### config.mk
export PLATFORM = ihp-sg13g2
export DESIGN_NAME = tdm_frame_deser_flat
export DESIGN_NICKNAME = d
export VERILOG_FILES = /design/src/rtl/tdm_frame_deser_if.sv /design/src/rtl/tdm_frame_deser.sv /design/src/flat_wrapper.sv
export SDC_FILE = /design/constraint.sdc
export NUM_CORES = 1
export LEC_CHECK = 0
export BUFFER_PORTS_ARGS = -buffer_cell sg13g2_buf_4
export CAP_MARGIN = 20
export CORE_ASPECT_RATIO = 2
export CORE_MARGIN = 24
export CORE_UTILIZATION = 55
export CTS_CLUSTER_DIAMETER = 100
export CTS_CLUSTER_SIZE = 6
export DETAILED_ROUTE_END_ITERATION = 12
export GPL_TIMING_DRIVEN = 0
export PLACE_DENSITY_LB_ADDON = 0.08
export SLEW_MARGIN = 20
export SYNTH_ARGS = -nofsm -noshare
export SYNTH_HDL_FRONTEND = slang
export SYNTH_SLANG_ARGS = --single-unit
### constraint.sdc
create_clock -name clk -period 3.9 [get_ports clk]
set_input_delay 0.78 -clock clk [delete_from_list [all_inputs] [get_ports clk]]
set_output_delay 0.78 -clock clk [all_outputs]
set_load 0.02 [all_outputs]
### src/rtl/tdm_frame_deser_if.sv
// Parallel sample-word stream out of the TDM deserializer: head-of-FIFO word,
// its channel tag and frame-last marker, under valid/ready flow control.
interface tdm_frame_deser_if #(
  parameter int SAMPLE_W = 24,
  parameter int CH_W     = 3
);
  logic [SAMPLE_W-1:0] out_data;
  logic [CH_W-1:0]     out_ch;
  logic                out_last;
  logic                out_valid;
  logic                out_ready;

  modport master (
    output out_data,
    output out_ch,
    output out_last,
    output out_valid,
    input  out_ready
  );

  modport slave (
    input  out_data,
    input  out_ch,
    input  out_last,
    input  out_valid,
    output out_ready
  );
endinterface

### src/rtl/tdm_frame_deser.sv
// First-word fall-through FIFO; head entry visible combinationally.
// Latency: write to head visibility is 0 cycles after the push edge.
// Backpressure: a push while full is accepted only if a pop happens the same cycle.
module tdm_frame_deser_fifo #(
  parameter int W     = 8,
  parameter int DEPTH = 4
) (
  input  logic         clk,
  input  logic         rst,
  input  logic         push,
  input  logic [W-1:0] push_dat,
  input  logic         pop,
  output logic [W-1:0] head_dat,
  output logic         full,
  output logic         empty
);
  localparam int AW = $clog2(DEPTH);

  logic [W-1:0]  mem [DEPTH];
  logic [AW-1:0] wr_ptr;
  logic [AW-1:0] rd_ptr;
  logic [AW:0]   count;
  logic          do_push;
  logic          do_pop;

  assign empty    = (count == '0);
  assign full     = (count == (AW+1)'(DEPTH));
  assign do_pop   = pop & ~empty;
  assign do_push  = push & (~full | do_pop);
  assign head_dat = mem[rd_ptr];

  always_ff @(posedge clk or posedge rst) begin
    if (rst) begin
      wr_ptr <= '0;
      rd_ptr <= '0;
      count  <= '0;
      for (int i = 0; i < DEPTH; i++) mem[i] <= '0;
    end else begin
      if (do_push) begin
        mem[wr_ptr] <= push_dat;
        wr_ptr      <= wr_ptr + 1'b1;
      end
      if (do_pop) rd_ptr <= rd_ptr + 1'b1;
      case ({do_push, do_pop})
        2'b10:   count <= count + 1'b1;
        2'b01:   count <= count - 1'b1;
        default: count <= count;
      endcase
    end
  end
endmodule

// Rebuilds the serial TDM chain output into per-channel words, MSB first, channel 0 first.
// Latency: a word reaches out_valid on the same edge that samples its LSB (FIFO empty).
// Backpressure: FIFO absorbs stalls; a word completed while full is dropped and flagged.
module tdm_frame_deser #(
  parameter int N_CH       = 8,
  parameter int SAMPLE_W   = 24,
  parameter int FIFO_DEPTH = 4,
  parameter int CH_W       = (N_CH > 1) ? $clog2(N_CH) : 1
) (
  input  logic clk,
  input  logic rst,
  input  logic lr_clk,
  input  logic serial_in,
  input  logic clear_flags,
  output logic overflow,
  output logic frame_err,
  tdm_frame_deser_if.master out
);
  localparam int BW = $clog2(SAMPLE_W);
  localparam int FW = SAMPLE_W + CH_W + 1;
  localparam logic [BW-1:0]   LAST_BIT = BW'(SAMPLE_W - 1);
  localparam logic [CH_W-1:0] LAST_CH  = CH_W'(N_CH - 1);

  typedef enum logic [1:0] {IDLE, CAPTURE, DONE} state_t;

  state_t              state, state_n;
  logic                lr_prev;
  logic                lr_rise;
  logic [BW-1:0]       bit_cnt, bit_cnt_n;
  logic [CH_W-1:0]     ch_cnt, ch_cnt_n;
  logic [SAMPLE_W-2:0] shreg, shreg_n;
  logic [SAMPLE_W-1:0] word_n;
  logic                push_req;
  logic                ferr_set;
  logic                ovf_set;
  logic                pop_fire;
  logic                fifo_full;
  logic                fifo_empty;
  logic [FW-1:0]       push_dat;
  logic [FW-1:0]       head_dat;

  assign lr_rise  = lr_clk & ~lr_prev;
  assign word_n   = {shreg, serial_in};
  assign push_dat = {(ch_cnt == LAST_CH), ch_cnt, word_n};

  always_ff @(posedge clk or posedge rst) begin
    if (rst) begin
      state   <= IDLE;
      lr_prev <= 1'b1;
      bit_cnt <= '0;
      ch_cnt  <= '0;
      shreg   <= '0;
    end else begin
      state   <= state_n;
      lr_prev <= lr_clk;
      bit_cnt <= bit_cnt_n;
      ch_cnt  <= ch_cnt_n;
      shreg   <= shreg_n;
    end
  end

  // A rising frame clock always restarts at channel 0 with this cycle's bit as the MSB;
  // inside CAPTURE that means the running frame was cut short.
  always_comb begin
    state_n   = state;
    bit_cnt_n = bit_cnt;
    ch_cnt_n  = ch_cnt;
    shreg_n   = shreg;
    push_req  = 1'b0;
    ferr_set  = 1'b0;
    case (state)
      IDLE, DONE: begin
        if (lr_rise) begin
          state_n   = CAPTURE;
          bit_cnt_n = BW'(1);
          ch_cnt_n  = '0;
          shreg_n   = word_n[SAMPLE_W-2:0];
        end
      end
      CAPTURE: begin
        shreg_n = word_n[SAMPLE_W-2:0];
        if (lr_rise) begin
          ferr_set  = 1'b1;
          bit_cnt_n = BW'(1);
          ch_cnt_n  = '0;
        end else if (bit_cnt == LAST_BIT) begin
          push_req  = 1'b1;
          bit_cnt_n = '0;
          if (ch_cnt == LAST_CH) begin
            ch_cnt_n = '0;
            state_n  = DONE;
          end else begin
            ch_cnt_n = ch_cnt + 1'b1;
          end
        end else begin
          bit_cnt_n = bit_cnt + 1'b1;
        end
      end
      default: state_n = IDLE;
    endcase
  end

  assign pop_fire = out.out_ready & ~fifo_empty;
  assign ovf_set  = push_req & fifo_full & ~pop_fire;

  tdm_frame_deser_fifo #(
    .W     (FW),
    .DEPTH (FIFO_DEPTH)
  ) u_fifo (
    .clk      (clk),
    .rst      (rst),
    .push     (push_req),
    .push_dat (push_dat),
    .pop      (out.out_ready),
    .head_dat (head_dat),
    .full     (fifo_full),
    .empty    (fifo_empty)
  );

  assign {out.out_last, out.out_ch, out.out_data} = head_dat;
  assign out.out_valid = ~fifo_empty;

  // Set events take priority over a same-cycle clear.
  always_ff @(posedge clk or posedge rst) begin
    if (rst) begin
      overflow  <= 1'b0;
      frame_err <= 1'b0;
    end else begin
      overflow  <= ovf_set  | (overflow  & ~clear_flags);
      frame_err <= ferr_set | (frame_err & ~clear_flags);
    end
  end
endmodule
### src/flat_wrapper.sv
// flat-port wrapper written by rule: the top's interface ports become plain ports
module tdm_frame_deser_flat 
#(
  parameter int N_CH       = 8,
  parameter int SAMPLE_W   = 24,
  parameter int FIFO_DEPTH = 4,
  parameter int CH_W       = (N_CH > 1) ? $clog2(N_CH) : 1
)
  (clk, rst, lr_clk, serial_in, clear_flags, overflow, frame_err, out_out_data, out_out_ch, out_out_last, out_out_valid, out_out_ready);
  tdm_frame_deser_if #(.SAMPLE_W(SAMPLE_W), .CH_W(CH_W)) out_i ();
  input  logic clk;
  input  logic rst;
  input  logic lr_clk;
  input  logic serial_in;
  input  logic clear_flags;
  output logic overflow;
  output logic frame_err;
  output wire logic [$bits(out_i.out_data)-1:0] out_out_data;
  output wire logic [$bits(out_i.out_ch)-1:0] out_out_ch;
  output wire logic [$bits(out_i.out_last)-1:0] out_out_last;
  output wire logic [$bits(out_i.out_valid)-1:0] out_out_valid;
  input wire logic [$bits(out_i.out_ready)-1:0] out_out_ready;
  assign out_out_data = out_i.out_data;
  assign out_out_ch = out_i.out_ch;
  assign out_out_last = out_i.out_last;
  assign out_out_valid = out_i.out_valid;
  assign out_i.out_ready = out_out_ready;
  tdm_frame_deser #(.N_CH(N_CH), .SAMPLE_W(SAMPLE_W), .FIFO_DEPTH(FIFO_DEPTH), .CH_W(CH_W)) u_core (.clk(clk), .rst(rst), .lr_clk(lr_clk), .serial_in(serial_in), .clear_flags(clear_flags), .overflow(overflow), .frame_err(frame_err), .out(out_i));
endmodule
### ihp-sg13g2_excerpts/config.mk
# Some lines of ihp-sg13g2/config.mk
# The design's config.mk overrides what is set with ?=.
export DONT_USE_CELLS += \
sg13g2_lgcp_1 \
sg13g2_sighold \
sg13g2_slgcp_1 \
sg13g2_dfrbp_2
export IO_PLACER_V ?= Metal2
export IO_PLACER_H ?= Metal3
export CORE_MARGIN ?= 17.5
export PLACE_DENSITY ?= 0.65
export MIN_ROUTING_LAYER    ?= Metal2
export MAX_ROUTING_LAYER    ?= Metal5
### ihp-sg13g2_excerpts/tech.lef
# Some lines of ihp-sg13g2/lef/sg13g2_tech.lef
LAYER Metal1
  TYPE ROUTING ;
  DIRECTION HORIZONTAL ;
  PITCH 0.42 ;
  WIDTH 0.16 ;
END Metal1
LAYER Metal2
  TYPE ROUTING ;
  DIRECTION VERTICAL ;
  PITCH 0.48 ;
  WIDTH 0.20 ;
END Metal2
LAYER Metal3
  TYPE ROUTING ;
  DIRECTION HORIZONTAL ;
  PITCH 0.42 ;
  WIDTH 0.20 ;
END Metal3
LAYER Metal4
  TYPE ROUTING ;
  DIRECTION VERTICAL ;
  PITCH 0.48 ;
  WIDTH 0.20 ;
END Metal4
LAYER Metal5
  TYPE ROUTING ;
  DIRECTION HORIZONTAL ;
  PITCH 0.42 ;
  WIDTH 0.20 ;
END Metal5
# Some lines of ihp-sg13g2/lef/sg13g2_stdcell.lef
SITE CoreSite
  CLASS CORE ;
  SIZE 0.48 BY 3.78 ;
END CoreSite
### ihp-sg13g2_excerpts/setRC.tcl
# Some lines of ihp-sg13g2/setRC.tcl
# Resistance in kohm and capacitance in pF, per um of wire. Final timing uses extracted values instead.
set_layer_rc -layer Metal2 -resistance 2.53519E-03 -capacitance 1.69121E-04
set_layer_rc -layer Metal3 -resistance 1.54329E-03 -capacitance 1.82832E-04
set_layer_rc -layer Metal4 -resistance 6.31424E-04 -capacitance 1.66454E-04
set_layer_rc -layer Metal5 -resistance 6.84051E-04 -capacitance 8.57431E-05
set_wire_rc -signal -resistance 2.07259E-03 -capacitance 1.73072E-04
set_wire_rc -clock -resistance 2.48603E-03 -capacitance 1.44812E-04
### ihp-sg13g2_excerpts/cells.lib
/* An excerpt, not the whole library; the values are those that the flow read. Cells: for some kinds
   of gate, the type with the most instances after synthesis of the first run. Some cells of the
   worst setup path after layout of the first run are included. Some of that path's arcs have their
   delay table, with only the index points near the path's slews and loads. Of an arc's conditions,
   only those that set its delay on the path are kept. Everything else is left out. */
/* ihp-sg13g2/lib/sg13g2_stdcell_typ_1p20V_25C.lib */
library (sg13g2_stdcell_typ_1p20V_25C) {
  delay_model : table_lookup;
  capacitive_load_unit (1,pf);
  leakage_power_unit : "1pW";
  time_unit : "1ns";
  voltage_unit : "1V";
  input_threshold_pct_fall : 50;
  input_threshold_pct_rise : 50;
  nom_temperature : 25;
  nom_voltage : 1.2;
  output_threshold_pct_fall : 50;
  output_threshold_pct_rise : 50;
  slew_lower_threshold_pct_fall : 20;
  slew_lower_threshold_pct_rise : 20;
  slew_upper_threshold_pct_fall : 80;
  slew_upper_threshold_pct_rise : 80;
  operating_conditions (sg13g2_stdcell_typ_1p20V_25C) {
    process : 1;
    temperature : 25;
    voltage : 1.2;
  }
  lu_table_template (TIMING_DELAY_7x7ds1) {
    variable_1 : input_net_transition;
    variable_2 : total_output_net_capacitance;
  }
  cell (sg13g2_buf_1) {
    area : 7.2576;
    cell_leakage_power : 110.317;
    pin (X) {
      direction : "output";
      function : "A";
      timing () {
        related_pin : "A";
        timing_sense : positive_unate;
        timing_type : combinational;
        cell_rise (TIMING_DELAY_7x7ds1) {
          index_1 ("0.0186, 0.0966, 0.174, 0.3294, 0.6408");
          index_2 ("0.001, 0.0234, 0.039, 0.0648, 0.108");
          values ( \
            "0.0497009, 0.115315, 0.158891, 0.230819, 0.350969", \
            "0.0829743, 0.149228, 0.192875, 0.26469, 0.385024", \
            "0.103788, 0.170779, 0.214343, 0.286279, 0.406452", \
            "0.132908, 0.202704, 0.246186, 0.317797, 0.437829", \
            "0.172056, 0.249008, 0.292117, 0.363637, 0.483223" \
          );
        }
      }
    }
    pin (A) {
      direction : "input";
      capacitance : 0.00226339;
    }
  }
  cell (sg13g2_buf_2) {
    area : 9.072;
    pin (X) {
      direction : "output";
      function : "A";
      timing () {
        related_pin : "A";
        timing_sense : positive_unate;
        timing_type : combinational;
        cell_rise (TIMING_DELAY_7x7ds1) {
          index_1 ("0.0186, 0.0966");
          index_2 ("0.001, 0.0468");
          values ( \
            "0.0560683, 0.126202", \
            "0.0935084, 0.164723" \
          );
        }
      }
    }
    pin (A) {
      direction : "input";
      capacitance : 0.00261926;
    }
  }
  cell (sg13g2_buf_4) {
    area : 14.5152;
    pin (X) {
      direction : "output";
      function : "A";
      timing () {
        related_pin : "A";
        timing_sense : positive_unate;
        timing_type : combinational;
        cell_fall (TIMING_DELAY_7x7ds1) {
          index_1 ("0.0186, 0.0966");
          index_2 ("0.001, 0.0936");
          values ( \
            "0.0624446, 0.126646", \
            "0.0998451, 0.165055" \
          );
        }
      }
    }
    pin (A) {
      direction : "input";
      capacitance : 0.00370215;
    }
  }
  cell (sg13g2_dfrbpq_1) {
    area : 48.9888;
    cell_leakage_power : 510.516;
    pin (Q) {
      direction : "output";
      function : "IQ";
      timing () {
        related_pin : "CLK";
        timing_sense : non_unate;
        timing_type : rising_edge;
        cell_rise (TIMING_DELAY_7x7ds1) {
          index_1 ("0.0186, 0.0966");
          index_2 ("0.001, 0.0234");
          values ( \
            "0.156312, 0.221556", \
            "0.193883, 0.259702" \
          );
        }
      }
    }
    pin (CLK) {
      direction : "input";
      capacitance : 0.00276968;
    }
    pin (D) {
      direction : "input";
      capacitance : 0.00141962;
    }
    pin (RESET_B) {
      direction : "input";
      capacitance : 0.00508666;
    }
    ff (IQ,IQN) {
      clear : "RESET_B'";
      clocked_on : "CLK";
      next_state : "D";
    }
  }
  cell (sg13g2_mux2_1) {
    area : 18.144;
    cell_leakage_power : 246.339;
    pin (X) {
      direction : "output";
      function : "(!S*A0)+(S*A1)";
    }
    pin (A0) {
      direction : "input";
      capacitance : 0.00278055;
    }
    pin (A1) {
      direction : "input";
      capacitance : 0.00288461;
    }
    pin (S) {
      direction : "input";
      capacitance : 0.00505031;
    }
  }
  cell (sg13g2_mux4_1) {
    area : 38.1024;
    pin (X) {
      direction : "output";
      function : "(A0*(!S0*!S1))+(A1*(S0*!S1))+(A2*(!S0*S1))+(A3*(S0*S1))";
      timing () {
        related_pin : "S0";
        timing_sense : negative_unate;
        timing_type : combinational;
        when : "(A2 * !A3 * S1)";
        cell_fall (TIMING_DELAY_7x7ds1) {
          index_1 ("0.3294, 0.6408, 1.263");
          index_2 ("0.001, 0.0234");
          values ( \
            "0.296848, 0.377372", \
            "0.352369, 0.433161", \
            "0.432988, 0.514317" \
          );
        }
      }
    }
    pin (A0) {
      direction : "input";
      capacitance : 0.0027824;
    }
    pin (A1) {
      direction : "input";
      capacitance : 0.00275974;
    }
    pin (A2) {
      direction : "input";
      capacitance : 0.00278105;
    }
    pin (A3) {
      direction : "input";
      capacitance : 0.00284281;
    }
    pin (S0) {
      direction : "input";
      capacitance : 0.00824878;
    }
    pin (S1) {
      direction : "input";
      capacitance : 0.00501805;
    }
  }
  cell (sg13g2_nand2_1) {
    area : 7.2576;
    cell_leakage_power : 81.2456;
    pin (Y) {
      direction : "output";
      function : "!(A*B)";
    }
    pin (A) {
      direction : "input";
      capacitance : 0.00288593;
    }
    pin (B) {
      direction : "input";
      capacitance : 0.00297812;
    }
  }
  cell (sg13g2_o21ai_1) {
    area : 9.072;
    cell_leakage_power : 126.64;
    pin (Y) {
      direction : "output";
      function : "!((A1+A2)*B1)";
    }
    pin (A1) {
      direction : "input";
      capacitance : 0.00337155;
    }
    pin (A2) {
      direction : "input";
      capacitance : 0.0033406;
    }
    pin (B1) {
      direction : "input";
      capacitance : 0.00320963;
    }
  }
}
* The excerpt's cells in the synthesized netlist of the first run
Cells by type:
- dfrbpq_1 | number 155, total area 7593.3 µm²
- mux2_1 | number 135, total area 2449.4 µm²
- mux4_1 | number 28, total area 1066.9 µm²
- buf_1 | number 14, total area 101.6 µm²
- nand2_1 | number 12, total area 87.1 µm²
- o21ai_1 | number 11, total area 99.8 µm²
- buf_4 | number 5, total area 72.6 µm²
- buf_2 | number 4, total area 36.3 µm²
- types not in the excerpt (23) | number 90, total area 1099.4 µm²
- total | number 454, total area 12606.3 µm²

* Worst setup path after layout of the first run, arc by arc
Extracted parasitics: loads include the wires, and delays are computed at the effective capacitance, not at the whole load.
Launch: kind register to output, clock arrival at the launching flip-flop 0.3632 ns
Arc by arc:
- dfrbpq_1 | pins CLK -> Q, edge in and out rise -> rise, input wire delay 0.0000 ns, input transition 0.0248 ns, fanout 1, load capacitance 0.0024 pF, arc delay 0.1635 ns
- buf_1 | pins A -> X, edge in and out rise -> rise, input wire delay 0.0000 ns, input transition 0.0224 ns, fanout 2, load capacitance 0.0069 pF, arc delay 0.0684 ns
- buf_2 | pins A -> X, edge in and out rise -> rise, input wire delay 0.0000 ns, input transition 0.0368 ns, fanout 3, load capacitance 0.0429 pF, arc delay 0.1283 ns
- buf_1 | pins A -> X, edge in and out rise -> rise, input wire delay 0.0004 ns, input transition 0.0963 ns, fanout 8, load capacitance 0.0989 pF, arc delay 0.3591 ns
- buf_1 | pins A -> X, edge in and out rise -> rise, input wire delay 0.0002 ns, input transition 0.4045 ns, fanout 3, load capacitance 0.0176 pF, arc delay 0.1955 ns
- buf_1 | pins A -> X, edge in and out rise -> rise, input wire delay 0.0001 ns, input transition 0.0859 ns, fanout 8, load capacitance 0.1071 pF, arc delay 0.3762 ns
- mux4_1 | pins S0 -> X, edge in and out rise -> fall, input wire delay 0.0011 ns, input transition 0.4374 ns, fanout 1, load capacitance 0.0139 pF, arc delay 0.3623 ns
- buf_4 | pins A -> X, edge in and out fall -> fall, input wire delay 0.0002 ns, input transition 0.0791 ns, fanout 1, load capacitance 0.0236 pF, arc delay 0.1071 ns
End of the path: arrival time 2.1263 ns, data required time 3.1200 ns, setup slack 0.9937 ns

==> results of run 1 <==
[cells by family after synthesis]
group | synth area share
XOR/XNOR | 0.00576
AO/OA/AOI/OAI | 0.0216
flip-flops | 0.602
buffers and inverters | 0.0452
multiplexers | 0.279
AND/OR/NAND/NOR | 0.0462
[registers in the layout, indices dropped and copies added, names as in the netlist]
signal and count:
u_core.state 2, u_core.ch_cnt 3, u_core.lr_prev 1, u_core.u_fifo.wr_ptr 2, u_core.overflow 1, u_core.u_fifo.count 3
u_core.shreg 23, u_core.frame_err 1, u_core.bit_cnt 5, u_core.u_fifo.mem 112, u_core.u_fifo.rd_ptr 2
[power by group through the flow]
stage / Sequential [W] / Combinational (W) / Clock [W]
2_1_floorplan: 0.00254 / 0.000616 / 0
3_3_place_gp: 0.00259 / 0.000723 / 0
3_5_place_dp: 0.00258 / 0.000759 / 0
4_1_cts: 0.00257 / 0.000761 / 0.00176
5_1_grt: 0.00259 / 0.000800 / 0.00183
6_report: 0.00257 / 0.000757 / 0.00175
[through the flow]
step           std cells  instance area (sq um)  total power [W]
2_1_floorplan        454                  12600          0.00316
3_3_place_gp         490                  13100          0.00332
3_5_place_dp         539                  13500          0.00334
4_1_cts              593                  15000          0.00509
5_1_grt              593                  15000          0.00522
6_report             593                  15000          0.00507
[layout by cell type (no fill, tap or decap), drive strengths merged, types with 8 or more instances in the layout]
cell and instances:
nand3 9, mux2 135, buf 166, nand2 12
dfrbpq 155, inv 16, a21oi 8, o21ai 11
mux4 28
[cells in the mapped netlist (5+ instances only)]
cell             number
sg13g2_buf_8          5
sg13g2_inv_1         11
sg13g2_nand2_1       12
sg13g2_a21oi_1        8
sg13g2_nor2_1         6
sg13g2_dfrbpq_1     155
sg13g2_buf_1         14
sg13g2_nand2b_1       5
sg13g2_mux4_1        28
sg13g2_o21ai_1       11
sg13g2_nor4_1         5
sg13g2_mux2_1       135
sg13g2_nand4_1        6
sg13g2_buf_4          5
sg13g2_nand3_1        9
sg13g2_xnor2_1        5
[tightest hold or removal path: cells and delay by family (launching register included)]
family,cells,cell delay (ps)
AOI/OAI and AO/OA,1,40
DFF,1,180
and+or+nand+nor,1,40
[worst paths after layout]
kind | slack [ps] | cells past startpoint | to
max in group asynchronous | 2390 | 6 | u_core.u_fifo.wr_ptr[1]$_DFFE_PP0P_
min reg2reg | 300 | 2 | u_core.frame_err$_DFF_PP0_
min in group asynchronous | 880 | 4 | u_core.u_fifo.rd_ptr[1]$_DFFE_PP0P_
min | 300 | 2 | u_core.frame_err$_DFF_PP0_
max | 990 | 7 | out_out_ch[1]
max reg2reg | 1790 | 9 | u_core.u_fifo.mem[81]$_DFFE_PP0P_
[area by class of cell]
| type | count | area (sq um) |
|---|---|---|
| Buffer | 32 | 510 |
| Clock buffer | 49 | 1500 |
| Clock inverter | 5 | 27.2 |
| Fill cell | 963 | 7240 |
| Inverter | 11 | 59.9 |
| Multi-Input combinational cell | 256 | 4440 |
| Sequential cell | 155 | 7590 |
| Timing Repair Buffer | 85 | 878 |
[metal layers]
layer / up-vias / track usage / wire [um]
Metal3: 52 / 0.101 / 8170
Metal4: 0 / 0.00211 / 397
Metal2: 2007 / 0.202 / 12500
Metal1: 2113 / - / -
Metal5: - / 0 / 0
==> results.md, run 1 <==
* Start point of the critical path: u_core.u_fifo.rd_ptr[1]$_DFFE_PP0P_
* Nature of the critical path endpoint: output port
* Number of buffers added on ports at 36
* Post-Synthesis Net Count at between 400 and 500
* Yosys top cell by area: sg13g2_dfrbpq_1
* Clock power share at 0.345
* Final-layout worst hold slack at 298 ps
* Global Route Usage Sum at 0.0735
* Post-placement worst setup slack at 1190 ps
* Data arrival, critical path at roughly 2100 ps
* Floorplan row count at between 50 and 60
* DRC at 0
* Layout Skew at 6.28 ps
* Gr ovfl total at 0
* # Post-CTS Setup Buffers at 0
* I/O pin total at 37
* Initial antenna violation count at 0
* Syn Std Cell Area at between 0.01 and 0.015 sq mm
* Gate count after technology mapping at 454
* Tapcells inserted at 0
* Maximum vdd ir drop at between 3 and 4 mV
* Power per cell area at between 300 and 400 mW/mm^2
* Initial core utilization at 0.566
* Failing checks: fanout limit
* Hold Crit Class: reg -> reg
* Wire length reported by the detailed router at 21100 um
* Rel. slew slack at 0.820
* Pin count of the biggest net entering global routing at 17
* Clock transition at the registers of the reported paths at 20 ps
* Via count of the first global-routing pass at about 4600
* Resize count post-CTS at 0
* Drt first-iter violations at 243
* Max Root-Sink Buffers at 3
* Share of the synthesized area in the top cell type at 0.602
* Sequential cell area fraction in the yosys report at 0.602
* Layout area overhead at 19.1%
* Worst-case setup margin in the final layout at slightly below 1000 ps
* Standard cell core area at between 0.02 and 0.025 sq mm
* CTS buffer count at 49
* Number of endpoints failing setup at the final stage at 0
* Setup total negative slack at 0 ps
* Pins over their fanout limit at 1
* Setup repair after global routing missed its margin: no
* FMAX at roughly 340 MHz
* Leakage Power at ~580 nW
* Result of the run: finished, violations left
* Library cells used by synthesis at 31
* Peak per-stage delay on the critical path at 380 ps
* Number of antenna cells inserted at 0
* Sequential group share of total power at 0.506
* Startpoint of the worst hold path: u_core.frame_err$_DFF_PP0_
* Maximum level of the CTS H-tree at 5
* Global-route wire length before repair at between 30000 and 40000 um
* Post-route fraction of the period consumed by the critical path at 0.745
* Mapped Avg Cell Area at 27.8 sq um
* Final critical path time including I/O delays and setup at 2910 ps
* Number of max-slew violations in the final report at 0
* Yosys reg bits at approximately 160
* Final-report hold violation count at 0
* Beginning of the worst register-to-register path: u_core.bit_cnt[1]$_DFFE_PP0P_
* Die Footprint at 0.0406 sq mm
* CTS tree: built
* CP most frequent cell: sg13g2_buf_1
* Switch share at 0.188
* Vias per std cell at 7.04
* Required time at the worst-slack endpoint at around 3100 ps
* Height of the die at 262 um
* Fraction of the core area covered by cells at the end of the flow at 0.675
* Detailed-placement wirelength estimate at about 15000 um
* Synth top area cells: sg13g2_dfrbpq_1, sg13g2_mux2_1, sg13g2_mux4_1, sg13g2_buf_16, sg13g2_buf_8
* Share of final-layout standard cells stronger than drive strength 1 at 0.180
* Most common flop cell mapped by yosys: sg13g2_dfrbpq_1
* Kind of cell with the highest combined delay on the critical path: buffers and inverters
* Clock tree root buffer cell: sg13g2_buf_8
* Via total after detailed routing at between 4000 and 5000
* Crit path kind: reg -> out
* Wire per inst at roughly 36 um
* Crit path launch type: flip-flop
* Slowest stage cell on the critical path: sg13g2_buf_1
* Number of iterations in the first detailed-routing pass at 4
* Number of warning messages in the yosys log at 1
* Insertion delay of the later-clocked pin in the worst-skew pair at 370 ps
* Die span in x at roughly 160 um
* Number of buffers added to fix hold violations after cts at 0
* Tightest Pin Transition at approximately 450 ps
* Max-cap check violation count at 0
* Worst path bufs/invs at 6
* Cells along the critical path: buf_1, buf_2, buf_1, buf_1, buf_1, mux4_1, buf_4
* Switching power total at approximately 0.00095 W
* Crit-path max FO at 8
* Post-layout net count at a little under 600
* DRT antenna net count at 0
* Cell Int Power at between 0.004 and 0.005 W
* Sinks on Clock Net at 155
* Global placer's final weighted congestion at a little under 0.5
* Share of power burned in combinational logic at 0.149
No activity file was read; power rests on OpenSTA's default activity.
==> run 2: changes to the inputs <==
--- a/config.mk
+++ b/config.mk
@@ -9,7 +9,7 @@
 export CAP_MARGIN = 20
 export CORE_ASPECT_RATIO = 2
 export CORE_MARGIN = 24
-export CORE_UTILIZATION = 55
+export CORE_UTILIZATION = 54
 export CTS_CLUSTER_DIAMETER = 100
 export CTS_CLUSTER_SIZE = 6
 export DETAILED_ROUTE_END_ITERATION = 12
==> constraint.sdc (replaced) <==
create_clock -name clk -period 2.43 [get_ports clk]
set_input_delay 0.486 -clock clk [delete_from_list [all_inputs] [get_ports clk]]
set_output_delay 0.486 -clock clk [all_outputs]
set_load 0.02 [all_outputs]
==> run 2 against run 1 <==
  * The flow still finishes with violations (fanout limit)
  * Core utilization is 1.7 points lower
  * Largest power group unchanged
  * Routed wire length is 0.56% lower
  * First-iteration DRC count is 22% lower
  * Via count hardly changed
  * Setup slack worse by 830 ps
  * Largest cell class unchanged
  * Critical path depth stayed put
  * Global-route usage is 0.19 points lower
  * Register-to-register slack worse by 1400 ps
  * Hold slack worse by 55 ps
  * Non-clock buffer count is 1 higher
==> results.md, run 2 (synthesis results as in run 1) <==
* Via total after detailed routing at 4176 (+0.096%)
* Global Route Usage Sum at 0.0716 (-0.00188)
* Data arrival, critical path at 1780 ps (-350 ps)
* CTS tree: built
* Wire length reported by the detailed router at 21000 um (-0.56%)
* Maximum vdd ir drop at 7.58 mV (+99%)
* Share of final-layout standard cells stronger than drive strength 1 at 0.185 (+0.00475)
* Floorplan row count at 56 (+1.8%)
* Beginning of the worst register-to-register path: u_core.bit_cnt[0]$_DFFE_PP0P_
* FMAX at 441 MHz
* Max Root-Sink Buffers at 3 (unchanged)
* Die span in x at 156 um (+0.64%)
* Pins over their fanout limit at 1 (unchanged)
* Tapcells inserted at 0 (unchanged)
* Resize count post-CTS at 2 (+2)
* Layout area overhead at 19.2% (about the same)
* Number of antenna cells inserted at 0 (unchanged)
* Register with the most flip-flops: u_core.u_fifo.mem
* Number of endpoints failing setup at the final stage at 0 (unchanged)
* Power per cell area at 541 mW/mm^2 (+60%)
* Nature of the critical path endpoint: output port
* Switching power total at 0.00153 W (+60%)
* Crit path kind: reg -> out
* Worst-case setup margin in the final layout at 164 ps (-830 ps)
* Final non-filler cell total at 594 (+0.17%)
* Setup total negative slack at 0 ps (unchanged)
* Die Footprint at 0.0412 sq mm (+1.4%)
* Rel. slew slack at 0.825 (+0.00566)
* Initial core utilization at 0.551 (-0.0151)
* Height of the die at 264 um (+0.75%)
* Number of buffers added to fix hold violations after cts at 0 (unchanged)
* Standard cell core area at 0.0229 sq mm (+2.7%)
* Crit-path max FO at 8 (unchanged)
* Leakage Power at 624 nW (+7.9%)
* Highest routed metal layer: Metal4
* Clock transition at the registers of the reported paths at 30 ps (about the same)
* Cells along the critical path: buf_1, buf_2, buf_2, buf_1, buf_2, mux4_1, buf_4
* Crit path launch type: flip-flop
* Metal4 routed wirelength at 159 um (-60%)
* Vias per std cell at 7.03 (about the same)
* Global-route wire length before repair at 32400 um (-2.1%)
* Worst path bufs/invs at 6 (unchanged)
* Drt first-iter violations at 190 (-22%)
* Metal3 WL post-DR at 8310 um (+1.7%)
* Sequential group share of total power at 0.505 (about the same)
* DRT antenna net count at 0 (unchanged)
* Clock tree root buffer cell: sg13g2_buf_8
* Maximum level of the CTS H-tree at 5 (unchanged)
* Hold Crit Class: in -> reg
* Routed Metal2 length at 12500 um (-0.14%)
* Via count of the first global-routing pass at 4460 (-2.5%)
* Post-route fraction of the period consumed by the critical path at 0.932
* Registers with the highest flip-flop counts: u_core.u_fifo.mem (112), u_core.shreg (23), u_core.bit_cnt (5)
* Insertion delay of the later-clocked pin in the worst-skew pair at 370 ps (about the same)
* Number of iterations in the first detailed-routing pass at 4 (unchanged)
* Setup repair after global routing missed its margin: no
* Post-layout net count at 597 (+0.17%)
* Layout Skew at 8.41 ps (+2.13 ps)
* Max FFs per register at 112 (unchanged)
* Pin count of the biggest net entering global routing at 17 (unchanged)
* CTS buffer count at 49 (unchanged)
* # Post-CTS Setup Buffers at 0 (unchanged)
* Most used cells in the layout excluding fill and tap cells: sg13g2_dfrbpq_1, sg13g2_mux2_1, sg13g2_buf_1
* Required time at the worst-slack endpoint at 1940 ps (-1180 ps)
* Count of placed standard cells including taps at 540 (+0.19%)
* Final critical path time including I/O delays and setup at 2270 ps
* Initial antenna violation count at 0 (unchanged)
* Detailed-placement wirelength estimate at 15500 um (+1.1%)
* Gr ovfl total at 0 (unchanged)
* Post-placement worst setup slack at 47.9 ps (-1150 ps)
* Kind of cell with the highest combined delay on the critical path: buffers and inverters
* Peak per-stage delay on the critical path at 310 ps (-70 ps)
* Switch share at 0.188 (-0.000491)
* Global placer's final weighted congestion at 0.505 (+2.7%)
* DRC at 0 (unchanged)
* Share of power burned in combinational logic at 0.148 (about the same)
* Number of buffers added on ports at 36 (unchanged)
* Tightest Pin Transition at 438 ps (-14.2 ps)
* Failing checks: fanout limit
* Startpoint of the worst hold path: lr_clk
* Wire per inst at 35.3 um (-0.73%)
* CP most frequent cell: sg13g2_buf_2
* I/O pin total at 37 (unchanged)
* Leading cell type in the layout, fill and taps excluded: sg13g2_dfrbpq_1
* Result of the run: finished, violations left
* Number of max-slew violations in the final report at 0 (unchanged)
* Slowest stage cell on the critical path: sg13g2_mux4_1
* Final-report hold violation count at 0 (unchanged)
* Sinks on Clock Net at 155 (unchanged)
* Max-cap check violation count at 0 (unchanged)
* Clock power share at 0.346 (about the same)
* Start point of the critical path: u_core.u_fifo.rd_ptr[1]$_DFFE_PP0P_
* Cell Int Power at 0.00661 W (+60%)
[run 2: metrics by stage]
stage | hold slack [ps] | utilization | cell area (sq um) | power [W]
after detailed placement | 287 | 0.590 | 13500 | 0.00536
after CTS | 228 | 0.657 | 15000 | 0.00816
after global placement | 284 | 0.574 | 13100 | 0.00530
final | 242 | 0.657 | 15000 | 0.00814
after global routing | 219 | 0.657 | 15000 | 0.00836
after floorplan | 280 | - | 12600 | 0.00505
[run 2: path summary, 6_finish.rpt]
check	end	slack, ps	depth (start not counted)
max in group asynchronous	u_core.u_fifo.mem[23]$_DFFE_PP0P_	1180	6
setup / recovery	out_out_ch[2]	160	7
hold reg to reg	u_core.frame_err$_DFF_PP0_	290	2
setup reg to reg	u_core.u_fifo.mem[57]$_DFFE_PP0P_	370	10
hold / removal	u_core.lr_prev$_DFF_PP1_	240	2
min in group asynchronous	u_core.u_fifo.mem[83]$_DFFE_PP0P_	650	4
[run 2: per-layer routing]
metal / track usage / up-vias
Metal1: - / 2113
Metal2: 0.197 / 2019
Metal3: 0.0999 / 44
Metal4: 0 / 0
Metal5: 0 / -
[run 2: area by class of cell]
class                      count  area, sq um
sequential                   155         7590
clock buffer                  49         1500
clock inverter                 5         27.2
timing repair buffer          86          889
multi-input combinational    256         4440
inverter                      11         61.7
buffer                        32          510
fill                         965         7830
[run 2: power groups by stage]
stage                     registers (W)  logic, W  clock network [W]
after global placement          0.00414   0.00116                  0
after global routing            0.00415   0.00127            0.00294
final                           0.00411   0.00121            0.00282
after detailed placement        0.00414   0.00122                  0
after floorplan                 0.00406  0.000988                  0
after CTS                       0.00411   0.00122            0.00283
